**config.mk**
```make
export PLATFORM = asap7
export DESIGN_NAME = systolic_skew_feeder_flat
export DESIGN_NICKNAME = d
export VERILOG_FILES = /design/src/rtl/systolic_skew_feeder_if.sv /design/src/rtl/systolic_skew_feeder.sv /design/src/flat_wrapper.sv
export SDC_FILE = /design/constraint.sdc
export NUM_CORES = 1
export LEC_CHECK = 0
export ABC_AREA = 1
export ABC_CLOCK_PERIOD_IN_PS = 410
export BUFFER_PORTS_ARGS = -buffer_cell BUFx2_ASAP7_75t_R
export CORE_UTILIZATION = 60
export CORNER = WC
export DETAILED_ROUTE_END_ITERATION = 6
export GPL_TIMING_DRIVEN = 0
export HOLD_SLACK_MARGIN = 2.0
export PLACE_DENSITY = 0.89
export SYNTH_ARGS = -nofsm -noshare
export SYNTH_HDL_FRONTEND = slang
export SYNTH_SLANG_ARGS = --single-unit
```
**constraint.sdc**
```tcl
# times in ps, capacitances in fF
create_clock -name clk -period 410 [get_ports clk]
set_input_delay 61.5 -clock clk [delete_from_list [all_inputs] [get_ports clk]]
set_output_delay 61.5 -clock clk [all_outputs]
set_load 0.5 [all_outputs]
```
**src/rtl/systolic_skew_feeder_if.sv**
```systemverilog
// -----------------------------------------------------------------------------
// systolic_skew_feeder_if
//
// Groups the vector handshake and the skewed array-edge outputs of the
// systolic skew feeder, so that producer and feeder are connected by one bundle.
//
// Parameters
//   ARR_SIZE       array dimension N (lanes per vector, vectors per tile)
//   HORIZONTAL_BW  bits per lane element
//
// Signals
//   in_valid          producer -> feeder : in_data holds a valid vector
//   in_ready          feeder -> producer : feeder accepts a vector this cycle
//   in_data           producer -> feeder : one vector, lane k at [k*BW +: BW]
//   horizontal_input  feeder -> array    : skewed lanes for the array's left edge
//   out_valid         feeder -> array    : horizontal_input belongs to a tile
//   tile_done         feeder -> array    : pulse on the last stream cycle
//
// Modports
//   slave   the feeder
//   master  the producer/consumer side (the testbench or the surrounding system)
// -----------------------------------------------------------------------------
interface systolic_skew_feeder_if #(
   parameter int ARR_SIZE      = 4,
   parameter int HORIZONTAL_BW = 16
);

   logic                              in_valid;
   logic                              in_ready;
   logic [HORIZONTAL_BW*ARR_SIZE-1:0] in_data;
   logic [HORIZONTAL_BW*ARR_SIZE-1:0] horizontal_input;
   logic                              out_valid;
   logic                              tile_done;

   modport slave (
      input  in_valid,
      input  in_data,
      output in_ready,
      output horizontal_input,
      output out_valid,
      output tile_done
   );

   modport master (
      output in_valid,
      output in_data,
      input  in_ready,
      input  horizontal_input,
      input  out_valid,
      input  tile_done
   );

endinterface

```
**src/rtl/systolic_skew_feeder.sv**
```systemverilog
// -----------------------------------------------------------------------------
// systolic_skew_feeder
//
// Collects N vectors of N lanes into a tile buffer, then streams the tile into
// the left edge of an N x N systolic array with the classic diagonal skew:
// at stream count c, lane k carries row (c-k) of the tile, or zero when that
// row does not exist. A tile streams for exactly 2N-1 cycles, then the feeder
// returns to loading. Lane data is passed bit-exact.
//
// FSM states
//   state     | meaning
//   ----------+----------------------------------------------------------
//   ST_LOAD   | in_ready=1; each accepted beat is written to row ld_cnt
//   ST_STREAM | in_ready=0; st_cnt walks 0..2N-2, driving skewed lanes
//
// Ports
//   clk   single clock, rising edge
//   rst   asynchronous, active-high reset
//   bus   systolic_skew_feeder_if.slave (handshake in, skewed lanes out)
//
// horizontal_input, out_valid and tile_done are registered: the values for
// stream count c appear in the cycle after the FSM sits at count c. As a
// result tile_done coincides with the cycle where the FSM is already back in
// ST_LOAD, so the next tile can start loading without a bubble.
// -----------------------------------------------------------------------------
module systolic_skew_feeder #(
   parameter int ARR_SIZE      = 4,
   parameter int HORIZONTAL_BW = 16
) (
   input  logic                    clk,
   input  logic                    rst,
   systolic_skew_feeder_if.slave   bus
);

   localparam int N     = ARR_SIZE;
   localparam int BW    = HORIZONTAL_BW;
   localparam int W     = N * BW;
   localparam int CNT_W = $clog2(2 * N);

   localparam logic [CNT_W-1:0] LOAD_LAST   = CNT_W'(N - 1);
   localparam logic [CNT_W-1:0] STREAM_LAST = CNT_W'(2 * N - 2);

   typedef enum logic {
      ST_LOAD   = 1'b0,
      ST_STREAM = 1'b1
   } state_e;

   state_e           state_q, state_d;
   logic [CNT_W-1:0] ld_cnt_q, ld_cnt_d;
   logic [CNT_W-1:0] st_cnt_q, st_cnt_d;

   logic [W-1:0]     tile_q [N];

   logic [W-1:0]     hin_q, hin_d;
   logic             out_valid_q, out_valid_d;
   logic             tile_done_q, tile_done_d;

   logic             accept;

   assign accept = bus.in_valid && (state_q == ST_LOAD);

   // ---------------------------------------------------------------------------
   // FSM: next state and counters
   // ---------------------------------------------------------------------------
   always_comb begin
      state_d  = state_q;
      ld_cnt_d = ld_cnt_q;
      st_cnt_d = st_cnt_q;
      unique case (state_q)
         ST_LOAD: begin
            if (accept) begin
               if (ld_cnt_q == LOAD_LAST) begin
                  ld_cnt_d = '0;
                  st_cnt_d = '0;
                  state_d  = ST_STREAM;
               end else begin
                  ld_cnt_d = ld_cnt_q + CNT_W'(1);
               end
            end
         end
         ST_STREAM: begin
            if (st_cnt_q == STREAM_LAST) begin
               st_cnt_d = '0;
               state_d  = ST_LOAD;
            end else begin
               st_cnt_d = st_cnt_q + CNT_W'(1);
            end
         end
         default: begin
            state_d  = ST_LOAD;
            ld_cnt_d = '0;
            st_cnt_d = '0;
         end
      endcase
   end

   // ---------------------------------------------------------------------------
   // Skewed lane selection. Lane k shows row r exactly when st_cnt == r + k;
   // comparing against constant r + k avoids any subtraction or variable
   // array index on the read path.
   // ---------------------------------------------------------------------------
   always_comb begin
      hin_d       = '0;
      out_valid_d = (state_q == ST_STREAM);
      tile_done_d = (state_q == ST_STREAM) && (st_cnt_q == STREAM_LAST);
      if (state_q == ST_STREAM) begin
         for (int r = 0; r < N; r++) begin
            for (int k = 0; k < N; k++) begin
               if (st_cnt_q == CNT_W'(r + k)) begin
                  hin_d[k*BW +: BW] = tile_q[r][k*BW +: BW];
               end
            end
         end
      end
   end

   // ---------------------------------------------------------------------------
   // State, counters and registered outputs
   // ---------------------------------------------------------------------------
   always_ff @(posedge clk or posedge rst) begin
      if (rst) begin
         state_q     <= ST_LOAD;
         ld_cnt_q    <= '0;
         st_cnt_q    <= '0;
         hin_q       <= '0;
         out_valid_q <= 1'b0;
         tile_done_q <= 1'b0;
      end else begin
         state_q     <= state_d;
         ld_cnt_q    <= ld_cnt_d;
         st_cnt_q    <= st_cnt_d;
         hin_q       <= hin_d;
         out_valid_q <= out_valid_d;
         tile_done_q <= tile_done_d;
      end
   end

   // Tile buffer carries no reset: its contents are only observed after a
   // complete tile has been written since the last reset.
   always_ff @(posedge clk) begin
      for (int r = 0; r < N; r++) begin
         if (accept && (ld_cnt_q == CNT_W'(r))) begin
            tile_q[r] <= bus.in_data;
         end
      end
   end

   assign bus.in_ready         = (state_q == ST_LOAD);
   assign bus.horizontal_input = hin_q;
   assign bus.out_valid        = out_valid_q;
   assign bus.tile_done        = tile_done_q;

   // ---------------------------------------------------------------------------
   // Structural invariants
   // ---------------------------------------------------------------------------
   a_done_in_stream : assert property (@(posedge clk) disable iff (rst)
      bus.tile_done |-> bus.out_valid);

   a_st_cnt_range : assert property (@(posedge clk) disable iff (rst)
      st_cnt_q <= STREAM_LAST);

   a_ld_cnt_range : assert property (@(posedge clk) disable iff (rst)
      ld_cnt_q <= LOAD_LAST);

   a_ld_idle_in_stream : assert property (@(posedge clk) disable iff (rst)
      (state_q == ST_STREAM) |-> (ld_cnt_q == '0));

endmodule

```
**src/flat_wrapper.sv**
```systemverilog
// flat-port wrapper written by rule: the top's interface ports become plain ports
module systolic_skew_feeder_flat 
#(
   parameter int ARR_SIZE      = 4,
   parameter int HORIZONTAL_BW = 16
)
  (clk, rst, bus_in_valid, bus_in_data, bus_in_ready, bus_horizontal_input, bus_out_valid, bus_tile_done);
  systolic_skew_feeder_if #(.ARR_SIZE(ARR_SIZE), .HORIZONTAL_BW(HORIZONTAL_BW)) bus_i ();
  input  logic clk;
  input  logic rst;
  input wire logic [$bits(bus_i.in_valid)-1:0] bus_in_valid;
  input wire logic [$bits(bus_i.in_data)-1:0] bus_in_data;
  output wire logic [$bits(bus_i.in_ready)-1:0] bus_in_ready;
  output wire logic [$bits(bus_i.horizontal_input)-1:0] bus_horizontal_input;
  output wire logic [$bits(bus_i.out_valid)-1:0] bus_out_valid;
  output wire logic [$bits(bus_i.tile_done)-1:0] bus_tile_done;
  assign bus_i.in_valid = bus_in_valid;
  assign bus_i.in_data = bus_in_data;
  assign bus_in_ready = bus_i.in_ready;
  assign bus_horizontal_input = bus_i.horizontal_input;
  assign bus_out_valid = bus_i.out_valid;
  assign bus_tile_done = bus_i.tile_done;
  systolic_skew_feeder #(.ARR_SIZE(ARR_SIZE), .HORIZONTAL_BW(HORIZONTAL_BW)) u_core (.clk(clk), .rst(rst), .bus(bus_i));
endmodule
```
==> impl_metrics.ini, run 1 <==
[layout]
nNetsFinal = 2128
final_cell_area_sq_um = 257.4
final_cell_count_no_fill = 2231
drive_above_1_share_pct = 25.92
area_growth_syn_to_layout_pct = 17.97
n_antenna_cell = 0

[global_routing]
first_global_vias = 14751
grt_pass1_wl_mm = 7.227
grt_overflow = 0
grt_max_degree = 28
grtUsageTotal_pct = 12.63

[worst_setup_path]
crit_required_ps = 511
path_depth = 7
worstSetupPathType = flop to flop
critPathArrivalTime_ps = 508
path_max_fanout = 10
crit_end = u_core.bus.horizontal_input[45]
crit_start = u_core.st_cnt_q[1]
reg2reg_slack_ps = 3
critPathBufInv = 3
cp-start-kind = flop
critPathMaxStageDelay_ps = 94
rr_endpoint = u_core.bus.horizontal_input[45]
crit_path_cell_trace = BUFx6f, INVx4, NAND2x2, NOR2x1, BUFx2, AOI22x1, AOI21x1
slowest_stage = DFFASRHQNx1
cp-end-kind = flop
r2r_start = u_core.st_cnt_q[1]
r2r_cells = 7
crit_family = buffers and inverters

[detailed_routing]
m3_length_mm = 2.342
ant_nets = 0
wirelength_mm = 4.563
dr.pass1.iters = 4
drt-m2-wl_mm = 1.553
vias = 15464
drc = 0
via_per_inst = 6.931
drt_iter0_drc = 252
m4WireLength_um = 543
wl_per_cell_um = 2.045

[placement]
gp_congestion = 0.5756
place_area_sq_um = 235.8
port_buffers = 133
dp_hpwl_mm = 3.282
dp_cells = 2013
pre_cts_ws_ps = -27.38

[timing]
fin_crit_ps = 406.7
worstMarginPinSlew_ps = 160.5
clock_skew_ps = 14.06
fin_crit_sh_pct = 99.20
finalMaxSlewViolations = 0
finalSetupViolCount = 0
setup_ws_ps = 3.286
max_freq_mhz = 2459
slew-limit-headroom_pct = 49.83
rsz0062_at_grt = true
hold_violations = 0

[synth]
synth_async_sr_flop_share_pct = 22.19
synth_most_common_cell = INVx1
ys_warn_count = 1
syn_inst = 1666
ys.flop_type = DFFHQNx1
ys_top_cells_by_area = DFFHQNx1 (34%), DFFASRHQNx1 (13%), NOR2x1 (8.9%), OAI21x1 (7.3%), INVx1 (6.3%)
synth_top_cell_by_area = DFFHQNx1
avgSynthCellArea_sq_um = 0.1309
ys_seq_area_share_pct = 46.90
ys_types = 28
synth_commonest_cells = INVx1 (315), DFFHQNx1 (256), NOR2x1 (223), OAI21x1 (137), NAND2x1 (116)
synth-seq-cells = 329
synth_top_area_share_pct = 34.22
synth_area_sq_um = 218.2

[clocking]
insertion_delay_ps = 144
cts_buffers = 40
cts_htree_levels = 2
cts_root_buf = BUFx4
cts_tree = done
path_clk_slew_ps = 24
clock_path_buffers = 3
clock_sinks = 329

[die]
core_sq_um = 359.3
die_w_um = 21.07
dieArea_sq_um = 443.9
num_io_pins = 134
start_util_pct = 60.73
rows = 70
dieHeight_um = 21.07

[job]
max-cap-violations = 0

[outcome]
status = finished clean

[power]
power.density_mw_per_mm2 = 13710
p_leak_nw = 2911
peakVddDrop_uv = 5128

[hold_path]
hold_path.class = input pin to flop
## metrics by stage
step | hold WS (ps) | utilization, % | TNS, ps | total power [mW]
after floorplan | 72.11 | - | 0 | 2.649
after detailed placement | 76.43 | 65.63 | -2461 | 2.906
after global routing | 1.953 | 71.64 | -34.11 | 3.645
after CTS | 2.359 | 71.25 | 0 | 3.511
after global placement | 75.60 | 65.44 | -11047 | 2.873
final | 8.313 | 71.64 | 0 | 3.530
## kinds of logic (layout without fill, tap and decap cells)
family	count (synthesis)	count (layout)	share of synthesized area [%]
AOI/OAI and AO/OA	379	379	19.51
xor gates and xnor gates	2	2	0.1470
buffers and inverters	442	795	11.13
DFF	329	329	46.90
other	1	73	0.02005
and+or+nand+nor	513	513	22.28
## cell type report
type	instances	area (sq um)
Clock inverter	2	0.1458
Clock buffer	70	9.783
Timing Repair Buffer	282	21.05
Tap cell	140	4.082
Fill cell	1756	101.9
Tie cell	73	3.193
Buffer	124	11.23
Inverter	317	14.00
Sequential cell	329	102.3
Multi-Input combinational cell	894	91.56
## routing by layer
layer	vias up	global-route usage [%]	share of wire (%)
M7	-	0	0
M6	0	0	0
M5	0	2.452	2.7
M4	138	2.976	12
M3	995	27.56	51
M2	8295	28.23	34
M1	6036	-	-
## what timing repair did
item	4_1_cts	5_1_grt
resized for setup	16	31
endpoints found under the setup margin	292	248
endpoints found under the hold margin	285	17
pin swaps	1	2
hold buffers	131	6
setup buffers	5	5
## sequential cells by signal, summed over array words and instances, names as in the netlist
| name | flops |
|---|---|
| u_core.tile_q | 256 |
| u_core.st_cnt_q | 3 |
| u_core.ld_cnt_q | 3 |
| u_core.out_valid_d | 1 |
| u_core.bus.horizontal_input | 64 |
| u_core.bus.tile_done | 1 |
| u_core.bus.out_valid | 1 |
## cells in the final DEF (no fill, tap or decap), types with 38 or more instances in the layout
cell type and count:
AND4x1 77, AO21x1 80, AOI21x1 65, AOI22x1 48, BUFx2 365, BUFx8 38
DFFASRHQNx1 73, DFFHQNx1 256, INVx1 312, NAND2x1 115, NOR2x1 223, OA21x2 48
OAI21x1 137, OR4x1 64, TIEHIx1 73
## worst min-delay path, cell delays in order
cell and delay, ps:
BUFx2 24, BUFx2 26, BUFx2 30, INVx1 17, OAI21x1 14
## worst min-delay path by stage
stage | start | to | slack (ps) | cells past startpoint
global route | bus_in_data[45] | u_core.tile_q[3][45] | 2 | 4
floorplan | bus_in_data[32] | u_core.tile_q[0][32] | 72 | 2
global placement | u_core.tile_q[1][3] | u_core.tile_q[1][3] | 76 | 1
CTS | rst | u_core.bus.horizontal_input[15] | 2 | 5
finish | bus_in_data[32] | u_core.tile_q[0][32] | 8 | 5
detailed placement | u_core.tile_q[1][55] | u_core.tile_q[1][55] | 76 | 1
## where the power goes
part           switching [mW]  internal (mW)
logic                   0.843          0.591
registers               0.165           1.33
clock network           0.255          0.342
No activity file was read; power rests on OpenSTA's default activity.
==> run 2, diff against run 1 <==
PLACE_DENSITY = 0.85   (was 0.89)
==> run 2 against run 1 <==
Non-clock buffer count fell by 6. Clock-buffer cell count rose by 4. Fmax rose by 0.42%. Global-route usage rose by 0.15 points. Power rose by 2.0%. Critical path depth rose by 1. Flip-flop and latch count did not move. Critical path type unchanged. Largest cell class unchanged. Highest routed layer unchanged.
==> impl_metrics.ini, run 2 (same netlist as run 1, synthesis figures left out) <==
[timing]
fin_crit_sh_pct = 98.78
finalSetupViolCount = 0
fin_crit_ps = 405.0
setup_ws_ps = 4.989
setup_tns_ps = 0
max_freq_mhz = 2469
hold_violations = 0
finalMaxSlewViolations = 0
rsz0062_at_grt = true
slew-limit-headroom_pct = 64.05
whs_ps = 10.14
worstMarginPinSlew_ps = 115.1
clock_skew_ps = 10.95

[layout]
nNetsFinal = 2123
final_util_pct = 71.99
top_register = u_core.tile_q
largest_reg_flops = 256
area_growth_syn_to_layout_pct = 18.55
layout_common_cells = BUFx2 (350), INVx1 (313), DFFHQNx1 (256)
drive_above_1_share_pct = 25.75
layout_commonest_cell = BUFx2
final_cell_area_sq_um = 258.6
n_antenna_cell = 0
nFillCells = 1748

[die]
num_io_pins = 134
dieHeight_um = 21.07
die_w_um = 21.07
rows = 70
dieArea_sq_um = 443.9
core_sq_um = 359.3
start_util_pct = 60.73

[power]
peakVddDrop_uv = 5543
p_leak_nw = 2948
power.density_mw_per_mm2 = 13930

[detailed_routing]
m3_length_mm = 2.393
top_layer = M5
drc = 0
via_per_inst = 6.920
ant_nets = 0
drt_iter0_drc = 273
wirelength_mm = 4.603
m4WireLength_um = 502
vias = 15425
drt-m2-wl_mm = 1.587
wl_per_cell_um = 2.065
dr.pass1.iters = 4

[global_routing]
grtUsageTotal_pct = 12.78
grt_pass1_wl_mm = 7.314
grt_max_degree = 38
grt_overflow = 0
first_global_vias = 14885

[worst_setup_path]
critPathMaxStageDelay_ps = 95
worstSetupPathType = flop to flop
crit_path_cell_trace = BUFx6f, INVx4, NOR2x1, NAND2x2, BUFx3, NOR2x1, NOR2x1, AOI21x1
crit_family = simple AND/OR/NAND/NOR gates
cpMostUsedCell = NOR2x1
path_max_fanout = 10
rr_endpoint = u_core.bus.horizontal_input[37]
reg2reg_slack_ps = 5
slowest_stage = DFFASRHQNx1
cp-end-kind = flop
critPathBufInv = 3
r2r_start = u_core.st_cnt_q[1]
r2r_cells = 8
crit_required_ps = 537
cp-start-kind = flop
critPathArrivalTime_ps = 532

[clocking]
cts_tree = done
cts_root_buf = BUFx4
cts_htree_levels = 2
path_clk_slew_ps = 23
clock_path_buffers = 3
insertion_delay_ps = 141
clock_sinks = 329
cts_buffers = 41

[placement]
dp_hpwl_mm = 3.226
pre_cts_ws_ps = -21.97
gp_congestion = 0.5755
place_area_sq_um = 235.8
port_buffers = 133

[outcome]
status = finished clean

[job]
max-cap-violations = 0

[hold_path]
hold_path.class = input pin to asynchronous set/reset pin
## run 2: changes by cell type in the layout (fill, tap and decap cells not counted)
cell / change
BUFx3: +1
BUFx10: +4
INVx1: +1
BUFx5: -2
BUFx4f: +1
BUFx12f: +1
INVx2: -1
BUFx2: -15
BUFx6f: +1
NAND2x2: -1
BUFx8: +7
NAND2x1: +1
## run 2: where the power goes
group          leakage (nW)  switching (mW)  internal, mW  total (mW)
clock network           211           0.264         0.407       0.671
logic                  1820           0.844         0.589        1.43
registers               921           0.165          1.33        1.50
## run 2: layer usage
metal | GRT usage, % | vias up
M1 | - | 6029
M2 | 28.77 | 8277
M3 | 28.39 | 980
M4 | 2.292 | 139
M5 | 2.350 | 0
M6 | 0 | 0
M7 | 0 | -
## run 2: timing repair
item                                    4_1_cts  5_1_grt
hold endpoints to repair                    301        2
pin swaps                                     1        2
cloned                                        0        0
resized for setup                            10       36
hold buffers                                132        2
endpoints found under the setup margin      255      224
setup buffers                                 3        4
## run 2: worst max-delay path by stage
| stage | cells after the start | slack, ps | start | endpoint |
|---|---|---|---|---|
| 6_report | 8 | 5 | u_core.st_cnt_q[1] | u_core.bus.horizontal_input[37] |
| 5_1_grt | 8 | -6 | u_core.st_cnt_q[2] | u_core.bus.horizontal_input[56] |
| 4_1_cts | 7 | 0.05 | u_core.st_cnt_q[1] | u_core.bus.horizontal_input[54] |
| 3_5_place_dp | 7 | -22 | u_core.out_valid_d | u_core.tile_q[2][45] |
| 3_3_place_gp | 2 | -141 | rst | u_core.bus.horizontal_input[57] |
| 2_1_floorplan | 1 | 14 | rst | u_core.bus.horizontal_input[0] |
## run 2: cell type report
class	count	area [sq um]	area share (%)
plain buffers	124	11.39	4.403
repair buffers	276	20.65	7.983
inverters	317	13.98	5.406
flip-flops and latches	329	102.3	39.56
clock buffers	74	11.36	4.392
multi-input cells	894	91.50	35.38
well taps	140	4.082	1.579
clock inverters	2	0.1458	0.05638
tie cells	73	3.193	1.235
## run 2: through the flow
stage               cells  total power, mW
global route         2229            3.717
global placement     2011            2.877
finish               2229            3.601
detailed placement   2013            2.905
floorplan            1738            2.649
CTS                  2224            3.584
## run 2: worst min-delay path, stage by stage
cell     delay, ps
BUFx2           23
BUFx2           26
BUFx2           30
INVx4           15
BUFx16f         33
==> run 3, diff against run 2 <==
MAX_ROUTING_LAYER = M5   (was not set)
==> run 3 against run 2 <==
Register-to-register slack about the same. Clock skew down 0.15 ps. Core utilization up 0.11 points. Die area unchanged. Worst setup slack worse by 1.3 ps. Power up 0.16%.
==> impl_metrics.ini, run 3 (same netlist as run 1, synthesis figures left out) <==
[global_routing]
grtUsageTotal_pct = 16.65
grt_max_degree = 38
first_global_vias = 14860
grt_pass1_wl_mm = 7.318
grt_overflow = 0

[detailed_routing]
via_per_inst = 6.906
vias = 15428
drt_iter0_drc = 295
top_layer = M5
dr.pass1.iters = 4
wirelength_mm = 4.608
m3_length_mm = 2.387
ant_nets = 0
drt-m2-wl_mm = 1.621
m4WireLength_um = 479
drc = 0
wl_per_cell_um = 2.063

[timing]
setup_ws_ps = 3.639
max_freq_mhz = 2461
finalMaxSlewViolations = 0
worstMarginPinSlew_ps = 111.5
clock_skew_ps = 10.80
hold_violations = 0
fin_crit_sh_pct = 99.11
whs_ps = 10.38
fin_crit_ps = 406.4
finalSetupViolCount = 0
slew-limit-headroom_pct = 65.16

[placement]
port_buffers = 133
gp_congestion = 0.6200
dp_cells = 2013
dp_hpwl_mm = 3.226
pre_cts_ws_ps = -22.04

[worst_setup_path]
worstSetupPathType = flop to flop
cp-end-kind = flop
critPathMaxStageDelay_ps = 94
critPathArrivalTime_ps = 506
path_max_fanout = 10
slowest_stage = DFFASRHQNx1
reg2reg_slack_ps = 4
crit_path_cell_trace = BUFx6f, INVx4, NAND2x2, NOR2x1, BUFx3, AOI22x1, AOI21x1
crit_required_ps = 510
cp-start-kind = flop

[power]
power_mw = 3.607
p_leak_nw = 2952
power.density_mw_per_mm2 = 13930
peakVddDrop_uv = 4880

[die]
dieHeight_um = 21.07
dieArea_sq_um = 443.9
rows = 70
start_util_pct = 60.73
core_sq_um = 359.3
die_w_um = 21.07
num_io_pins = 134

[hold_path]
hold_path.class = input pin to asynchronous set/reset pin

[layout]
top_register = u_core.tile_q
nNetsFinal = 2128
drive_above_1_share_pct = 26.03
area_growth_syn_to_layout_pct = 18.73
layout_commonest_cell = BUFx2
layout_common_cells = BUFx2 (356), INVx1 (312), DFFHQNx1 (256)
final_util_pct = 72.10
final_cell_count_no_fill = 2234
largest_reg_flops = 256
n_antenna_cell = 0

[clocking]
path_clk_slew_ps = 23
cts_tree = done
insertion_delay_ps = 141
cts_buffers = 41
cts_root_buf = BUFx4
clock_sinks = 329
clock_path_buffers = 3
cts_htree_levels = 2

[outcome]
status = finished clean

[job]
max-cap-violations = 0
## run 3: cell count changes in the layout (fill, tap and decap cells not counted), sizes merged
cell	previous run	this run
BUF	474	479
## run 3: worst paths after layout
path,cells after the start,startpoint,end
max,7,u_core.st_cnt_q[1],u_core.bus.horizontal_input[43]
min,5,rst,u_core.bus.horizontal_input[4]
max reg2reg,7,u_core.st_cnt_q[1],u_core.bus.horizontal_input[43]
min reg2reg,1,u_core.tile_q[1][5],u_core.tile_q[1][5]
max in group asynchronous,5,rst,u_core.bus.horizontal_input[57]
min in group clk,5,bus_in_data[35],u_core.tile_q[0][35]
## run 3: through the flow
step | instance area [sq um] | setup TNS [ps]
floorplan | 221.3 | 0
detailed placement | 235.8 | -1714
finish | 259.0 | 0
global placement | 235.1 | -11019
CTS | 257.3 | 0
global route | 259.0 | -1.212
## run 3: repair_timing
item,4_1_cts,5_1_grt
setup endpoints to repair,255,222
pin swaps,1,1
setup buffers,3,9
endpoints found under the hold margin,301,2
resized for setup,11,36
hold buffers,132,2
## run 3: power breakdown
part / internal, mW / switching, mW
Combinational: 0.592 / 0.845
Sequential: 1.33 / 0.165
Clock: 0.407 / 0.264
Total: 2.33 / 1.27
## run 3: routing by layer
| layer | GRT usage (%) | up-vias |
|---|---|---|
| M7 | - | - |
| M6 | - | 0 |
| M5 | 2.405 | 0 |
| M4 | 2.301 | 135 |
| M3 | 28.36 | 933 |
| M2 | 28.74 | 8321 |
| M1 | - | 6039 |
## run 3: critical path: cells and delay by family (launching register included)
family,cells,cell delay [ps]
buffers and inverters,3,137
AOI/OAI and AO/OA,2,56
DFF,1,94
and+or+nand+nor,2,76
## run 3: final cells by class
cell class / instances / area, sq um
clock buffers: 74 / 11.36
fillers: 1751 / 100.2
multi-input cells: 894 / 91.56
clock inverters: 2 / 0.1458
flip-flops and latches: 329 / 102.3
plain buffers: 124 / 11.34
repair buffers: 281 / 21.01
well taps: 140 / 4.082
tie cells: 73 / 3.193
inverters: 317 / 14.00
